## src/rtl/alu_cmd_queue.sv

```systemverilog
// alu_cmd_queue: command FIFO in front of a combinational ALU plus a registered
// result stage with its tag. valid/ready handshakes on both sides.
// Optional build macro ALU_CMD_QUEUE_ILLEGAL_OP_EN adds out_err, which flags
// op encodings >= 10 and zeroes the captured result for them.
module alu_cmd_queue #(
  parameter int unsigned DEPTH     = 4,
  parameter int unsigned WIDTH     = 32,
  parameter int unsigned TAG_WIDTH = 4
) (
  input  logic                 clk,
  input  logic                 rst_n,
  input  logic                 in_valid,
  output logic                 in_ready,
  input  logic [3:0]           in_op,
  input  logic [WIDTH-1:0]     in_a,
  input  logic [WIDTH-1:0]     in_b,
  input  logic [TAG_WIDTH-1:0] in_tag,
  output logic [3:0]           alu_op,
  output logic [WIDTH-1:0]     alu_a,
  output logic [WIDTH-1:0]     alu_b,
  input  logic [WIDTH-1:0]     alu_x,
  output logic                 out_valid,
  input  logic                 out_ready,
  output logic [WIDTH-1:0]     out_x,
`ifdef ALU_CMD_QUEUE_ILLEGAL_OP_EN
  output logic                 out_err,
`endif
  output logic [TAG_WIDTH-1:0] out_tag
);

  localparam int unsigned PTR_W = (DEPTH > 1) ? $clog2(DEPTH) : 1;
  localparam int unsigned CNT_W = $clog2(DEPTH) + 1;
  localparam logic [3:0]  OP_ADD = 4'd0;
  localparam logic [3:0]  OP_FIRST_ILLEGAL = 4'd10;

  typedef struct packed {
    logic [3:0]           op;
    logic [WIDTH-1:0]     a;
    logic [WIDTH-1:0]     b;
    logic [TAG_WIDTH-1:0] tag;
  } cmd_t;

  cmd_t             mem [DEPTH];
  cmd_t             head;
  logic [PTR_W-1:0] wr_ptr;
  logic [PTR_W-1:0] rd_ptr;
  logic [CNT_W-1:0] count;
  logic             empty;
  logic             push;
  logic             advance;

  assign empty    = (count == '0);
  assign in_ready = (count != CNT_W'(DEPTH));
  assign push     = in_valid && in_ready;
  // A freshly pushed entry is only visible once count is updated, so an
  // empty queue never captures in the same cycle it is written.
  assign advance  = !empty && (!out_valid || out_ready);
  assign head     = mem[rd_ptr];

  // Present the head command to the ALU; idle as ADD 0,0 when empty.
  always_comb begin
    alu_op = OP_ADD;
    alu_a  = '0;
    alu_b  = '0;
    if (!empty) begin
      alu_op = head.op;
      alu_a  = head.a;
      alu_b  = head.b;
    end
  end

  // Storage array; contents survive reset but are unreachable afterwards.
  always_ff @(posedge clk) begin
    if (push) begin
      mem[wr_ptr] <= '{op: in_op, a: in_a, b: in_b, tag: in_tag};
    end
  end

  // Pointers and occupancy; DEPTH is a power of two so pointers wrap naturally.
  always_ff @(posedge clk or negedge rst_n) begin
    if (!rst_n) begin
      wr_ptr <= '0;
      rd_ptr <= '0;
      count  <= '0;
    end else begin
      if (push) begin
        wr_ptr <= wr_ptr + PTR_W'(1);
      end
      if (advance) begin
        rd_ptr <= rd_ptr + PTR_W'(1);
      end
      case ({push, advance})
        2'b10:   count <= count + CNT_W'(1);
        2'b01:   count <= count - CNT_W'(1);
        default: count <= count;
      endcase
    end
  end

  // Result register: load on advance, release valid when drained and empty.
  always_ff @(posedge clk or negedge rst_n) begin
    if (!rst_n) begin
      out_valid <= 1'b0;
      out_x     <= '0;
      out_tag   <= '0;
`ifdef ALU_CMD_QUEUE_ILLEGAL_OP_EN
      out_err   <= 1'b0;
`endif
    end else if (advance) begin
      out_valid <= 1'b1;
      out_tag   <= head.tag;
`ifdef ALU_CMD_QUEUE_ILLEGAL_OP_EN
      out_err   <= (head.op >= OP_FIRST_ILLEGAL);
      out_x     <= (head.op >= OP_FIRST_ILLEGAL) ? '0 : alu_x;
`else
      out_x     <= alu_x;
`endif
    end else if (out_valid && out_ready) begin
      out_valid <= 1'b0;
    end
  end

endmodule

```

## config.mk

```make
export PLATFORM = asap7
export DESIGN_NAME = alu_cmd_queue
export DESIGN_NICKNAME = d
export VERILOG_FILES = /design/src/rtl/alu_cmd_queue.sv
export SDC_FILE = /design/constraint.sdc
export NUM_CORES = 1
export LEC_CHECK = 0
export ABC_CLOCK_PERIOD_IN_PS = 480
export BUFFER_PORTS_ARGS = -buffer_cell BUFx2_ASAP7_75t_R
export CORE_ASPECT_RATIO = 0.5
export CORE_MARGIN = 1
export CORE_UTILIZATION = 63
export CORNER = BC
export DETAILED_ROUTE_END_ITERATION = 10
export GPL_ROUTABILITY_DRIVEN = 1
export PLACE_DENSITY_LB_ADDON = 0.3
export SLEW_MARGIN = 20
export SYNTH_ARGS = -nofsm -noshare
export SYNTH_HDL_FRONTEND = slang
export SYNTH_SLANG_ARGS = --single-unit
```

## constraint.sdc

```tcl
# times in ps, capacitances in fF
create_clock -name clk -period 480 [get_ports clk]
set_input_delay 0 -clock clk [delete_from_list [all_inputs] [get_ports clk]]
set_output_delay 0 -clock clk [all_outputs]
set_load 2 [all_outputs]
```

# Word-level counts from Yosys, hierarchy flattened
# Memory sizes are Yosys's and may differ from the RTL's.
# Cells that the tools add are included.
[totals] ff_bits=44 latch_bits=0 ramBits=288 romBits=0 output_inout_bits=106 word_cells=31 mem_count=1
[op_classes] n_addsub=4 multipliers=0 n_div=0 order_cmp=0 n_eq_ne=3 shift=0 n_mux=8 n_bitwise=0 n_reduce_logical=9
[mem_list] name="mem" depth=4 word_bits=72 read_ports=1 rd_clocked_by_memory_dff=0 wr=1 line="43" rtl="cmd_t mem [DEPTH];"
[op_table] op="two-way mux 32 bit" n=2
[op_table] op="case mux 3 bit (2 select lines)" n=1
[op_table] op="adder 2 x 1 -> 2 bit (second input constant)" n=2
[op_table] op="two-way mux 1 bit" n=4
[op_table] op="two-way mux 4 bit" n=1
[op_table] op="nonzero test 2 bit" n=2
[op_table] op="adder 3 x 1 -> 3 bit (second input constant)" n=1
[op_table] op="logical AND 1 bit" n=3
[op_table] op="zero test 3 bit" n=1
[op_table] op="!= test 3 bit (second input constant)" n=1
[op_table] op="subtractor 3 x 1 -> 3 bit (second input constant)" n=1
[op_table] op="equality test 2 x 1 -> 1 bit (second input constant)" n=1
[op_table] op="equality test 2 bit (second input constant)" n=1
[op_table] op="zero test 1 bit" n=2
[op_table] op="logical OR 1 bit" n=1

# Longest topological paths before layout
# Gate-level depths: netlist (run 1).
[depth] depth_word=5 depth_mapped=7 mapped_depth_nobuf=4

# Least setup slack after synthesis (run 1)
# No wires, ideal clock.
[synth_path] path_type="register -> register" from="register count[1]" to="memory mem[2][10] (netlist name)" setup_ps=15.0 arrival_time_ps=167.4 slack_ps=297.6 path_stages_with_launch=7 path_buffers=2 cell_sequence="DFFASRHQNx1 -> NAND2x2 -> OA211x2 -> BUFx6f -> NAND2x2 -> BUFx6f -> AO21x2"
[synth_between] elab_chain_len=4
[synth_lines] element="from (decl)" line="47" rtl="logic [CNT_W-1:0] count;"
[synth_lines] element="from (signal assigned)" line="93" rtl="2'b10: count <= count + CNT_W'(1);"
[synth_lines] element="from (signal assigned)" line="94" rtl="2'b01: count <= count - CNT_W'(1);"
[synth_lines] element="from (signal assigned)" line="95" rtl="default: count <= count;"
[synth_lines] element="!= test 3 bit" line="53" rtl="assign in_ready = (count != CNT_W'(DEPTH));"
[synth_lines] element="logical AND 1 bit" line="54" rtl="assign push = in_valid && in_ready;"
[synth_lines] element="two-way mux 1 bit" line="74" rtl="if (push) begin"
[synth_lines] element="two-way mux 1 bit (not written as such)" line="75" rtl="mem[wr_ptr] <= '{op: in_op, a: in_a, b: in_b, tag: in_tag};"
[synth_lines] element="to (decl)" line="43"
# Every way passes these cells.

# Final worst setup path (run 1)
[layout_path] from="register count[0]" to="memory mem[1][52] (netlist name)"
# Same word-level chain as after synthesis.

==> results of run 1 <==
## cells in the mapped netlist
cell,number
XOR2x2,1
TIEHIx1,1
BUFx12f,1
BUFx3,28
OA21x2,75
BUFx2,89
BUFx5,3
NAND2x1,145
NOR2x1,147
OR2x2,3
NAND3x1,2
XNOR2x2,5
OR4x1,1
OR3x1,7
AO21x1,251
AOI21x1,72
OA211x2,148
AO21x2,70
NAND2x2,2
AND3x1,106
INVx1,186
DFFHQNx1,288
DFFASRHQNx1,44
BUFx6f,24
AND2x2,3
INVx2,1
## cell families (layout without fill, tap and decap cells)
logic type,after synthesis,count (layout),share of synthesized area
AO/OA/AOI/OAI,616,616,0.281
AND/OR/NAND/NOR,416,416,0.165
flip-flops,332,332,0.453
buffers and inverters,332,1017,0.0957
XOR/XNOR,6,6,0.00433
other,1,44,0.000197
## power by group through the flow
| stage | Combinational, mW | Clock (mW) | Sequential (mW) |
|---|---|---|---|
| 3_3_place_gp | 3.16 | 0 | 2.40 |
| 4_1_cts | 3.41 | 0.724 | 2.38 |
| 3_5_place_dp | 3.20 | 0 | 2.41 |
| 2_1_floorplan | 2.73 | 0 | 2.36 |
| 5_1_grt | 3.74 | 0.755 | 2.41 |
| 6_report | 3.64 | 0.736 | 2.39 |
## repair_timing
item	4_1_cts	5_1_grt
setup buffers	0	0
setup endpoints to repair	0	0
hold buffers	398	173
gates resized for setup	0	0
hold endpoints to repair	369	112
## final timing paths
path	slack, ps	startpoint	cells past startpoint	end
min reg2reg	45	mem[2][0]$_DFFE_PP_	2	mem[2][0]$_DFFE_PP_
min in group asynchronous	8	rst_n	5	out_x[13]$_DFFE_PN0P_
max in group asynchronous	443	rst_n	5	out_x[11]$_DFFE_PN0P_
max reg2reg	109	count[0]$_DFFE_PN0P_	5	mem[1][52]$_DFFE_PP_
min	-2	in_b[9]	6	mem[3][13]$_DFFE_PP_
max	109	count[0]$_DFFE_PN0P_	5	mem[1][52]$_DFFE_PP_
## through the flow
step           utilization  instances
3_3_place_gp         0.675       1953
4_1_cts              0.778       2379
2_1_floorplan            -       1746
6_report             0.815       2552
3_5_place_dp         0.675       1953
5_1_grt              0.815       2552
## sequential cells by signal, indices dropped and copies added, names as in the netlist
name	flops
count	3
mem	288
out_tag	4
out_valid	1
out_x	32
rd_ptr	2
wr_ptr	2
## worst max-delay path, stage by stage, from the launching register on
cell         delay (ps)
DFFASRHQNx1          71
NAND2x2              28
OA211x2              65
AND2x2               84
AO21x1               32
BUFx2                14
## metal layers
layer  share of wire  up-vias  wire length (microns)
M1                 -     7056                      -
M3              0.54     1658                   3110
M6                 0        0                      0
M7                 0        -                      0
M2              0.29     9860                   1700
M5             0.048        0                    280
M4              0.12      283                    685
## final cells by class
type | instances | area (sq um) | area share
Timing Repair Buffer | 802 | 59.0 | 0.211
Multi-Input combinational cell | 1038 | 100 | 0.358
Sequential cell | 332 | 101 | 0.359
Tie cell | 44 | 1.92 | 0.00687
Tap cell | 121 | 3.53 | 0.0126
Inverter | 187 | 8.21 | 0.0293
Clock buffer | 26 | 6.40 | 0.0229
Clock inverter | 2 | 0.175 | 0.000625
==> impl_metrics.yaml, run 1 <==
outcome:
  outcome: "complete, but fails checks"
  violations: "hold timing"
synth:
  synth_seq_area_share: 0.453
  ys_ff_latch: 332
  yosys.area.top_type: "DFFHQNx1"
  syn_inst: 1703
  ys_types: 26
  syn-cell-area_sq_um: 222
  synth_area_leaders: "DFFHQNx1 38%, AO21x1 9.9%, OA211x2 7.8%"
  synth_top_area_frac: 0.378
  synth_area_per_cell_sq_um: 0.130
  ys_warn_count: 1
timing:
  fin_crit_ps: 371
  skew_ps: 7.39
  fin_ws_ps: 109
  setup_viol: 0
  tightest_slew_ps: 298
  rsz0062_at_grt: "false"
  fmaxAchievable_mhz: 2690
  hold_viol_final: 3
  min_period_over_period: 0.773
  slew_headroom: 0.0684
  fin_tns_setup_ps: 0
  worst_hold_slack_ps: -1.70
  final_max_slew_viol_count: 0
setup_path:
  cp.arrival_ps: 429
  start_kind: "flop"
  worst_ep_required_time_ps: 537
  setup.worst_path.class: "flop to flop"
  crit_fanout: 72
  endpoint_kind: "flop"
drt:
  vias: 18900
  drt_wl_total_microns: 5770
  route.antenna.remaining_nets: 0
  drtIter0Drc: 505
  via_per_inst: 7.39
  drtPass1Iterations: 6
  drcViolationCount: 0
  routedWlPerCell_microns: 2.26
pwr:
  powerDensity_nw_per_um2: 24100
  seqPwrFrac: 0.353
  p_comb_frac: 0.538
  switching_share: 0.363
  p_sw_mw: 2.46
  ir_drop_mv: 8.61
  finalPower_mw: 6.76
  clkPwrFrac: 0.109
  intPower_mw: 4.30
  leakage_nw: 159
floorplanning:
  die_y_microns: 15.3
  ios: 214
  die_w_microns: 28.5
  rows: 48
  die_area_sq_um: 436
  start_util: 0.646
  coreArea_sq_um: 344
global_routing:
  grtUsageTotal: 0.140
  use_m4: 0.0242
  gr-usage-m3: 0.319
  grt_most_used_layer: "M3"
  grt_max_degree: 102
  grt_remaining_overflow: 0
  grt_pass1_wl_microns: 8150
  grt_pass1_vias: 16900
  grt_use_m2: 0.300
clock_network:
  clk_pin_slew_ps: 21
  cts_buffer_depth: 3
  cts.sinks: 332
  cts_root_buffer: "BUFx8"
  numCtsBuffers: 16
  cts_tree: "done"
  clk_latency_ps: 67
  h-tree-depth: 1
finish:
  final_cell_mix: "787 x BUFx2, 288 x DFFHQNx1, 251 x AO21x1, 185 x INVx1, 148 x OA211x2"
  final_common_cell: "BUFx2"
  nNetsFinal: 2529
  synthToLayoutAreaGrowth_pct: 26.2
  fin_area_sq_um: 280
  antennaDiodeCount: 0
  drive_gt1_frac: 0.469
  nFillCells: 1373
job:
  drv_cap: 0
placed_design:
  place_ws_ps: 153
  dp_hpwl_microns: 2750
  numPortBuffers: 213
  place_area_sq_um: 232
  gp_congestion: 0.559
min_path:
  hp-class: "input pin to flop"
Power figures use the tool's default switching activity.
==> inputs of run 2 (changes only) <==
- ABC_CLOCK_PERIOD_IN_PS: 480 -> 320
- CORE_UTILIZATION: 63 -> 53
- clock period: 480 -> 320 ps (I/O delays scaled with it)
==> impl_metrics.yaml, run 2 (synthesis results as in run 1) <==
placed_design:
  dpl.cell_count: 1987
  place_area_sq_um: 236
  gp_congestion: 0.535
  dp_hpwl_microns: 2750
  numPortBuffers: 213
timing:
  fmaxAchievable_mhz: 3360
  slew_headroom: 0.482
  fin_tns_setup_ps: 0
  setup_viol: 0
  min_period_over_period: 0.929
  rsz0062_at_grt: "false"
  hold_viol_final: 0
  skew_ps: 8.39
  final_max_slew_viol_count: 0
  tightest_slew_ps: 166
  fin_crit_ps: 297
clock_network:
  clk_latency_ps: 68
  cts_resized: 0
  numCtsBuffers: 16
  cts_hold_buf: 406
  clk_pin_slew_ps: 17
  cts.sinks: 332
  cts_root_buffer: "BUFx8"
  cts_tree: "done"
  cts_buffer_depth: 3
  post-cts-setup-buffers: 0
  h-tree-depth: 1
floorplanning:
  coreArea_sq_um: 413
  ios: 214
  die_area_sq_um: 510
  rows: 53
  start_util: 0.537
  die_y_microns: 16.5
  die_w_microns: 30.9
setup_path:
  r2r-start: "count[0]$_DFFE_PN0P_"
  reg2reg_slack_ps: 61
  r2r-end: "mem[3][54]$_DFFE_PP_"
  crit_buf_inv: 3
  start_kind: "flop"
  crit_fanout: 35
  cp_cell_sequence: "BUFx6f -> BUFx6f -> NAND2x1 -> OA211x2 -> OA21x2 -> BUFx2"
  cpMaxStageDelayCell: "DFFASRHQNx1"
  setup.worst_path.class: "flop to output port"
  cp.arrival_ps: 297
  slowest_delay_ps: 85
  crit_family: "flip-flops"
  cpMostUsedCell: "BUFx6f"
  ff2ff_path_depth: 6
  worst_ep_required_time_ps: 320
  endpoint_kind: "output port"
pwr:
  intPower_mw: 6.44
  ir_drop_mv: 12.2
  leakage_nw: 163
  finalPower_mw: 10.0
  clkPwrFrac: 0.110
  p_comb_frac: 0.532
  powerDensity_nw_per_um2: 35100
  seqPwrFrac: 0.358
  p_sw_mw: 3.56
  switching_share: 0.356
outcome:
  outcome: "finished clean"
finish:
  regMostFlops: "mem"
  antennaDiodeCount: 0
  reg_top3: "mem x288, out_x x32, out_tag x4"
  drive_gt1_frac: 0.475
  fin_area_sq_um: 284
  synthToLayoutAreaGrowth_pct: 28.1
  final_common_cell: "BUFx2"
  fin_cells: 2594
  final_cell_mix: "796 x BUFx2, 288 x DFFHQNx1, 251 x AO21x1, 186 x INVx1, 148 x OA211x2"
  largest_reg_flops: 288
  nNetsFinal: 2559
drt:
  vias: 18000
  drtPass1Iterations: 4
  routedWlPerCell_microns: 1.96
  drtIter0Drc: 447
  drt_wl_total_microns: 5080
  drcViolationCount: 0
  route.antenna.remaining_nets: 0
  via_per_inst: 6.95
global_routing:
  grt_max_degree: 104
  grt_remaining_overflow: 0
  grt_pass1_vias: 15900
  grt_pass1_wl_microns: 7590
  grtUsageTotal: 0.112
min_path:
  whs_path_depth: 7
  hp-class: "input pin to flop"
  worstHoldStart: "out_ready"
  holdPathEnd: "count[1]$_DFFE_PN0P_"
job:
  drv_cap: 0
[run 2: changes by cell type in the layout (fill, tap and decap cells not counted), sizes merged]
cell	delta
INV	+2
BUF	+28
[run 2: through the flow]
step            util  hold slack [ps]  setup slack, ps
6_report       0.688            0.657             22.8
5_1_grt        0.688           -0.891             10.3
4_1_cts        0.658            -49.3             30.1
3_5_place_dp   0.570             17.1             82.0
3_3_place_gp   0.570             16.9             83.7
2_1_floorplan      -            -16.9              138
[run 2: worst max path at each step]
stage	startpoint	end	slack [ps]	cells after the start
finish	rd_ptr[1]$_DFFE_PN0P_	alu_a[18]	23	6
global route	rd_ptr[0]$_DFFE_PN0P_	alu_a[5]	10	5
CTS	rd_ptr[0]$_DFFE_PN0P_	alu_a[0]	30	5
detailed placement	count[0]$_DFFE_PN0P_	mem[1][52]$_DFFE_PP_	82	5
global placement	count[0]$_DFFE_PN0P_	mem[1][52]$_DFFE_PP_	84	5
floorplan	count[1]$_DFFE_PN0P_	mem[2][10]$_DFFE_PP_	138	6
[run 2: power groups by stage]
stage | clock, mW | sequential, mW | combinational, mW
2_1_floorplan | 0 | 3.54 | 4.10
3_3_place_gp | 0 | 3.62 | 4.78
3_5_place_dp | 0 | 3.63 | 4.82
4_1_cts | 1.11 | 3.58 | 5.13
5_1_grt | 1.15 | 3.62 | 5.55
6_report | 1.10 | 3.58 | 5.32
[run 2: cell type report]
cell class / count / area, sq um
inverters: 187 / 8.19
well taps: 133 / 3.88
multi-input cells: 1038 / 100
clock buffers: 24 / 6.28
tie cells: 44 / 1.92
repair buffers: 832 / 63.0
clock inverters: 4 / 0.379
flip-flops and latches: 332 / 101
fillers: 2016 / 129
[run 2: worst min-delay path: cells and delay by family]
kind / cells / cell delay (ps)
buffers and inverters: 4 / 51
and+or+nand+nor: 3 / 28
[run 2: routing by layer]
layer  up-vias  part of all wire  GRT usage  wire (microns)
M4         187              0.10     0.0197             520
M2        9588              0.35      0.260            1800
M5           0             0.035     0.0213             180
M3        1145              0.51      0.240            2580
M7           -                 0          0               0
M1        7117                 -          -               -
M6           0                 0          0               0
==> inputs of run 3 (changes only) <==
==> constraint.sdc (replaced) <==
# times in ps, capacitances in fF
create_clock -name clk -period 320 [get_ports clk]
set_input_delay 0 -clock clk [delete_from_list [all_inputs] [get_ports clk]]
set_output_delay 0 -clock clk [all_outputs]
set_load 0.5 [all_outputs]
==> impl_metrics.yaml, run 3 (synthesis results as in run 1) <==
timing:
  rsz0062_at_grt: "false"
  final_max_slew_viol_count: 0
  min_period_over_period: 0.907
  tightest_slew_ps: 167
  hold_viol_final: 0
  setup_viol: 0
  fin_tns_setup_ps: 0
  fmaxAchievable_mhz: 3450
  fin_crit_ps: 290
  slew_headroom: 0.479
  skew_ps: 5.32
pwr:
  ir_drop_mv: 13.3
  powerDensity_nw_per_um2: 34400
  finalPower_mw: 9.85
  leakage_nw: 164
placed_design:
  gp_congestion: 0.539
  dp_hpwl_microns: 2680
  numPortBuffers: 213
  dpl.cell_count: 1978
finish:
  ff_latch_area_sq_um: 101
  reg_top3: "mem x288, out_x x32, out_tag x4"
  multi_input_area_sq_um: 101
  antennaDiodeCount: 0
  largest_reg_flops: 288
  regMostFlops: "mem"
  fin_cells: 2596
  finish.utilization: 0.693
  final_cell_mix: "797 x BUFx2, 288 x DFFHQNx1, 251 x AO21x1, 186 x INVx1, 148 x OA211x2"
  final_common_cell: "BUFx2"
  synthToLayoutAreaGrowth_pct: 29.0
  nFillCells: 1996
  drive_gt1_frac: 0.483
  nNetsFinal: 2561
floorplanning:
  die_y_microns: 16.5
  ios: 214
  die_area_sq_um: 510
  coreArea_sq_um: 413
  die_w_microns: 30.9
  start_util: 0.537
  rows: 53
drt:
  vias: 18100
  via_per_inst: 6.98
  drtPass1Iterations: 4
  routedWlPerCell_microns: 1.99
  drtIter0Drc: 480
  drcViolationCount: 0
  route.antenna.remaining_nets: 0
  drt_wl_total_microns: 5170
outcome:
  outcome: "finished clean"
clock_network:
  clk_latency_ps: 65
  cts_root_buffer: "BUFx8"
  cts_tree: "done"
  clk_pin_slew_ps: 16
  cts_buffer_depth: 3
  cts.sinks: 332
  numCtsBuffers: 17
  h-tree-depth: 1
global_routing:
  grtUsageTotal: 0.112
  grt_remaining_overflow: 0
  grt_pass1_vias: 15800
  grt_max_degree: 142
  grt_pass1_wl_microns: 7640
setup_path:
  slowest_delay_ps: 51
  setup.worst_path.class: "flop to output port"
  start_kind: "flop"
  cpMaxStageDelayCell: "DFFASRHQNx1"
  cp_cell_sequence: "BUFx3 -> BUFx6f -> BUFx6f -> NAND2x1 -> OA211x2 -> OA21x2 -> BUFx2"
  worst_ep_required_time_ps: 320
  crit_family: "buffers and inverters"
  crit_fanout: 52
  cp.arrival_ps: 290
  cpMostUsedCell: "BUFx6f"
  endpoint_kind: "output port"
  crit_buf_inv: 4
min_path:
  hp-class: "input pin to flop"
job:
  drv_cap: 0
## run 3: report_power, final
group          internal [mW]  leakage, nW  switching, mW
combinational           2.90          108           2.27
sequential              3.01         50.1          0.562
clock                  0.543         6.52          0.566
## run 3: path summary, 6_finish.rpt
kind | end | slack [ps] | startpoint | depth (start not counted)
min in group asynchronous | out_x[27]$_DFFE_PN0P_ | 3 | rst_n | 5
setup / recovery | alu_a[16] | 30 | rd_ptr[1]$_DFFE_PN0P_ | 7
hold / removal | out_x[15]$_DFFE_PN0P_ | 2 | alu_x[15] | 7
setup reg to reg | mem[0][60]$_DFFE_PP_ | 61 | count[0]$_DFFE_PN0P_ | 6
max in group asynchronous | out_x[5]$_DFFE_PN0P_ | 276 | rst_n | 5
hold reg to reg | mem[2][0]$_DFFE_PP_ | 45 | mem[2][0]$_DFFE_PP_ | 2
## run 3: stage by stage
| stage | cell area [sq um] | hold slack, ps | worst slack (ps) |
|---|---|---|---|
| floorplan | 224 | -16.9 | 138 |
| global placement | 234 | 16.5 | 84.3 |
| finish | 286 | 1.83 | 29.8 |
| global route | 286 | 0.451 | 11.6 |
| detailed placement | 234 | 16.6 | 80.8 |
| CTS | 271 | -49.5 | 16.7 |
## run 3: routing by layer
metal	global-route usage	vias to the layer above	wire (microns)
M3	0.241	1097	2630
M6	0	0	0
M4	0.0178	186	501
M7	0	-	0
M2	0.264	9705	1860
M1	-	7120	-
M5	0.0211	2	170
## run 3: area by class of cell
class                      instances  share of cell area
clock buffer                      23              0.0210
clock inverter                     6             0.00382
inverter                         187              0.0286
multi-input combinational       1038               0.354
sequential                       332               0.352
tap                              133              0.0135
tie                               44             0.00672
timing repair buffer             833               0.221
## run 3: what timing repair did
action / 4_1_cts / 5_1_grt
setup buffers: 0 / 3
endpoints found under the setup margin: 0 / 21
endpoints found under the hold margin: 369 / 122
gates resized for setup: 0 / 19
hold buffers: 405 / 178
## run 3: worst reg2reg max path: stages (launching register included)
cell,delay [ps]
DFFASRHQNx1,71
NAND2x2,29
OA211x2,56
BUFx3,44
NOR2x1,22
AO21x1,17
BUFx2,14
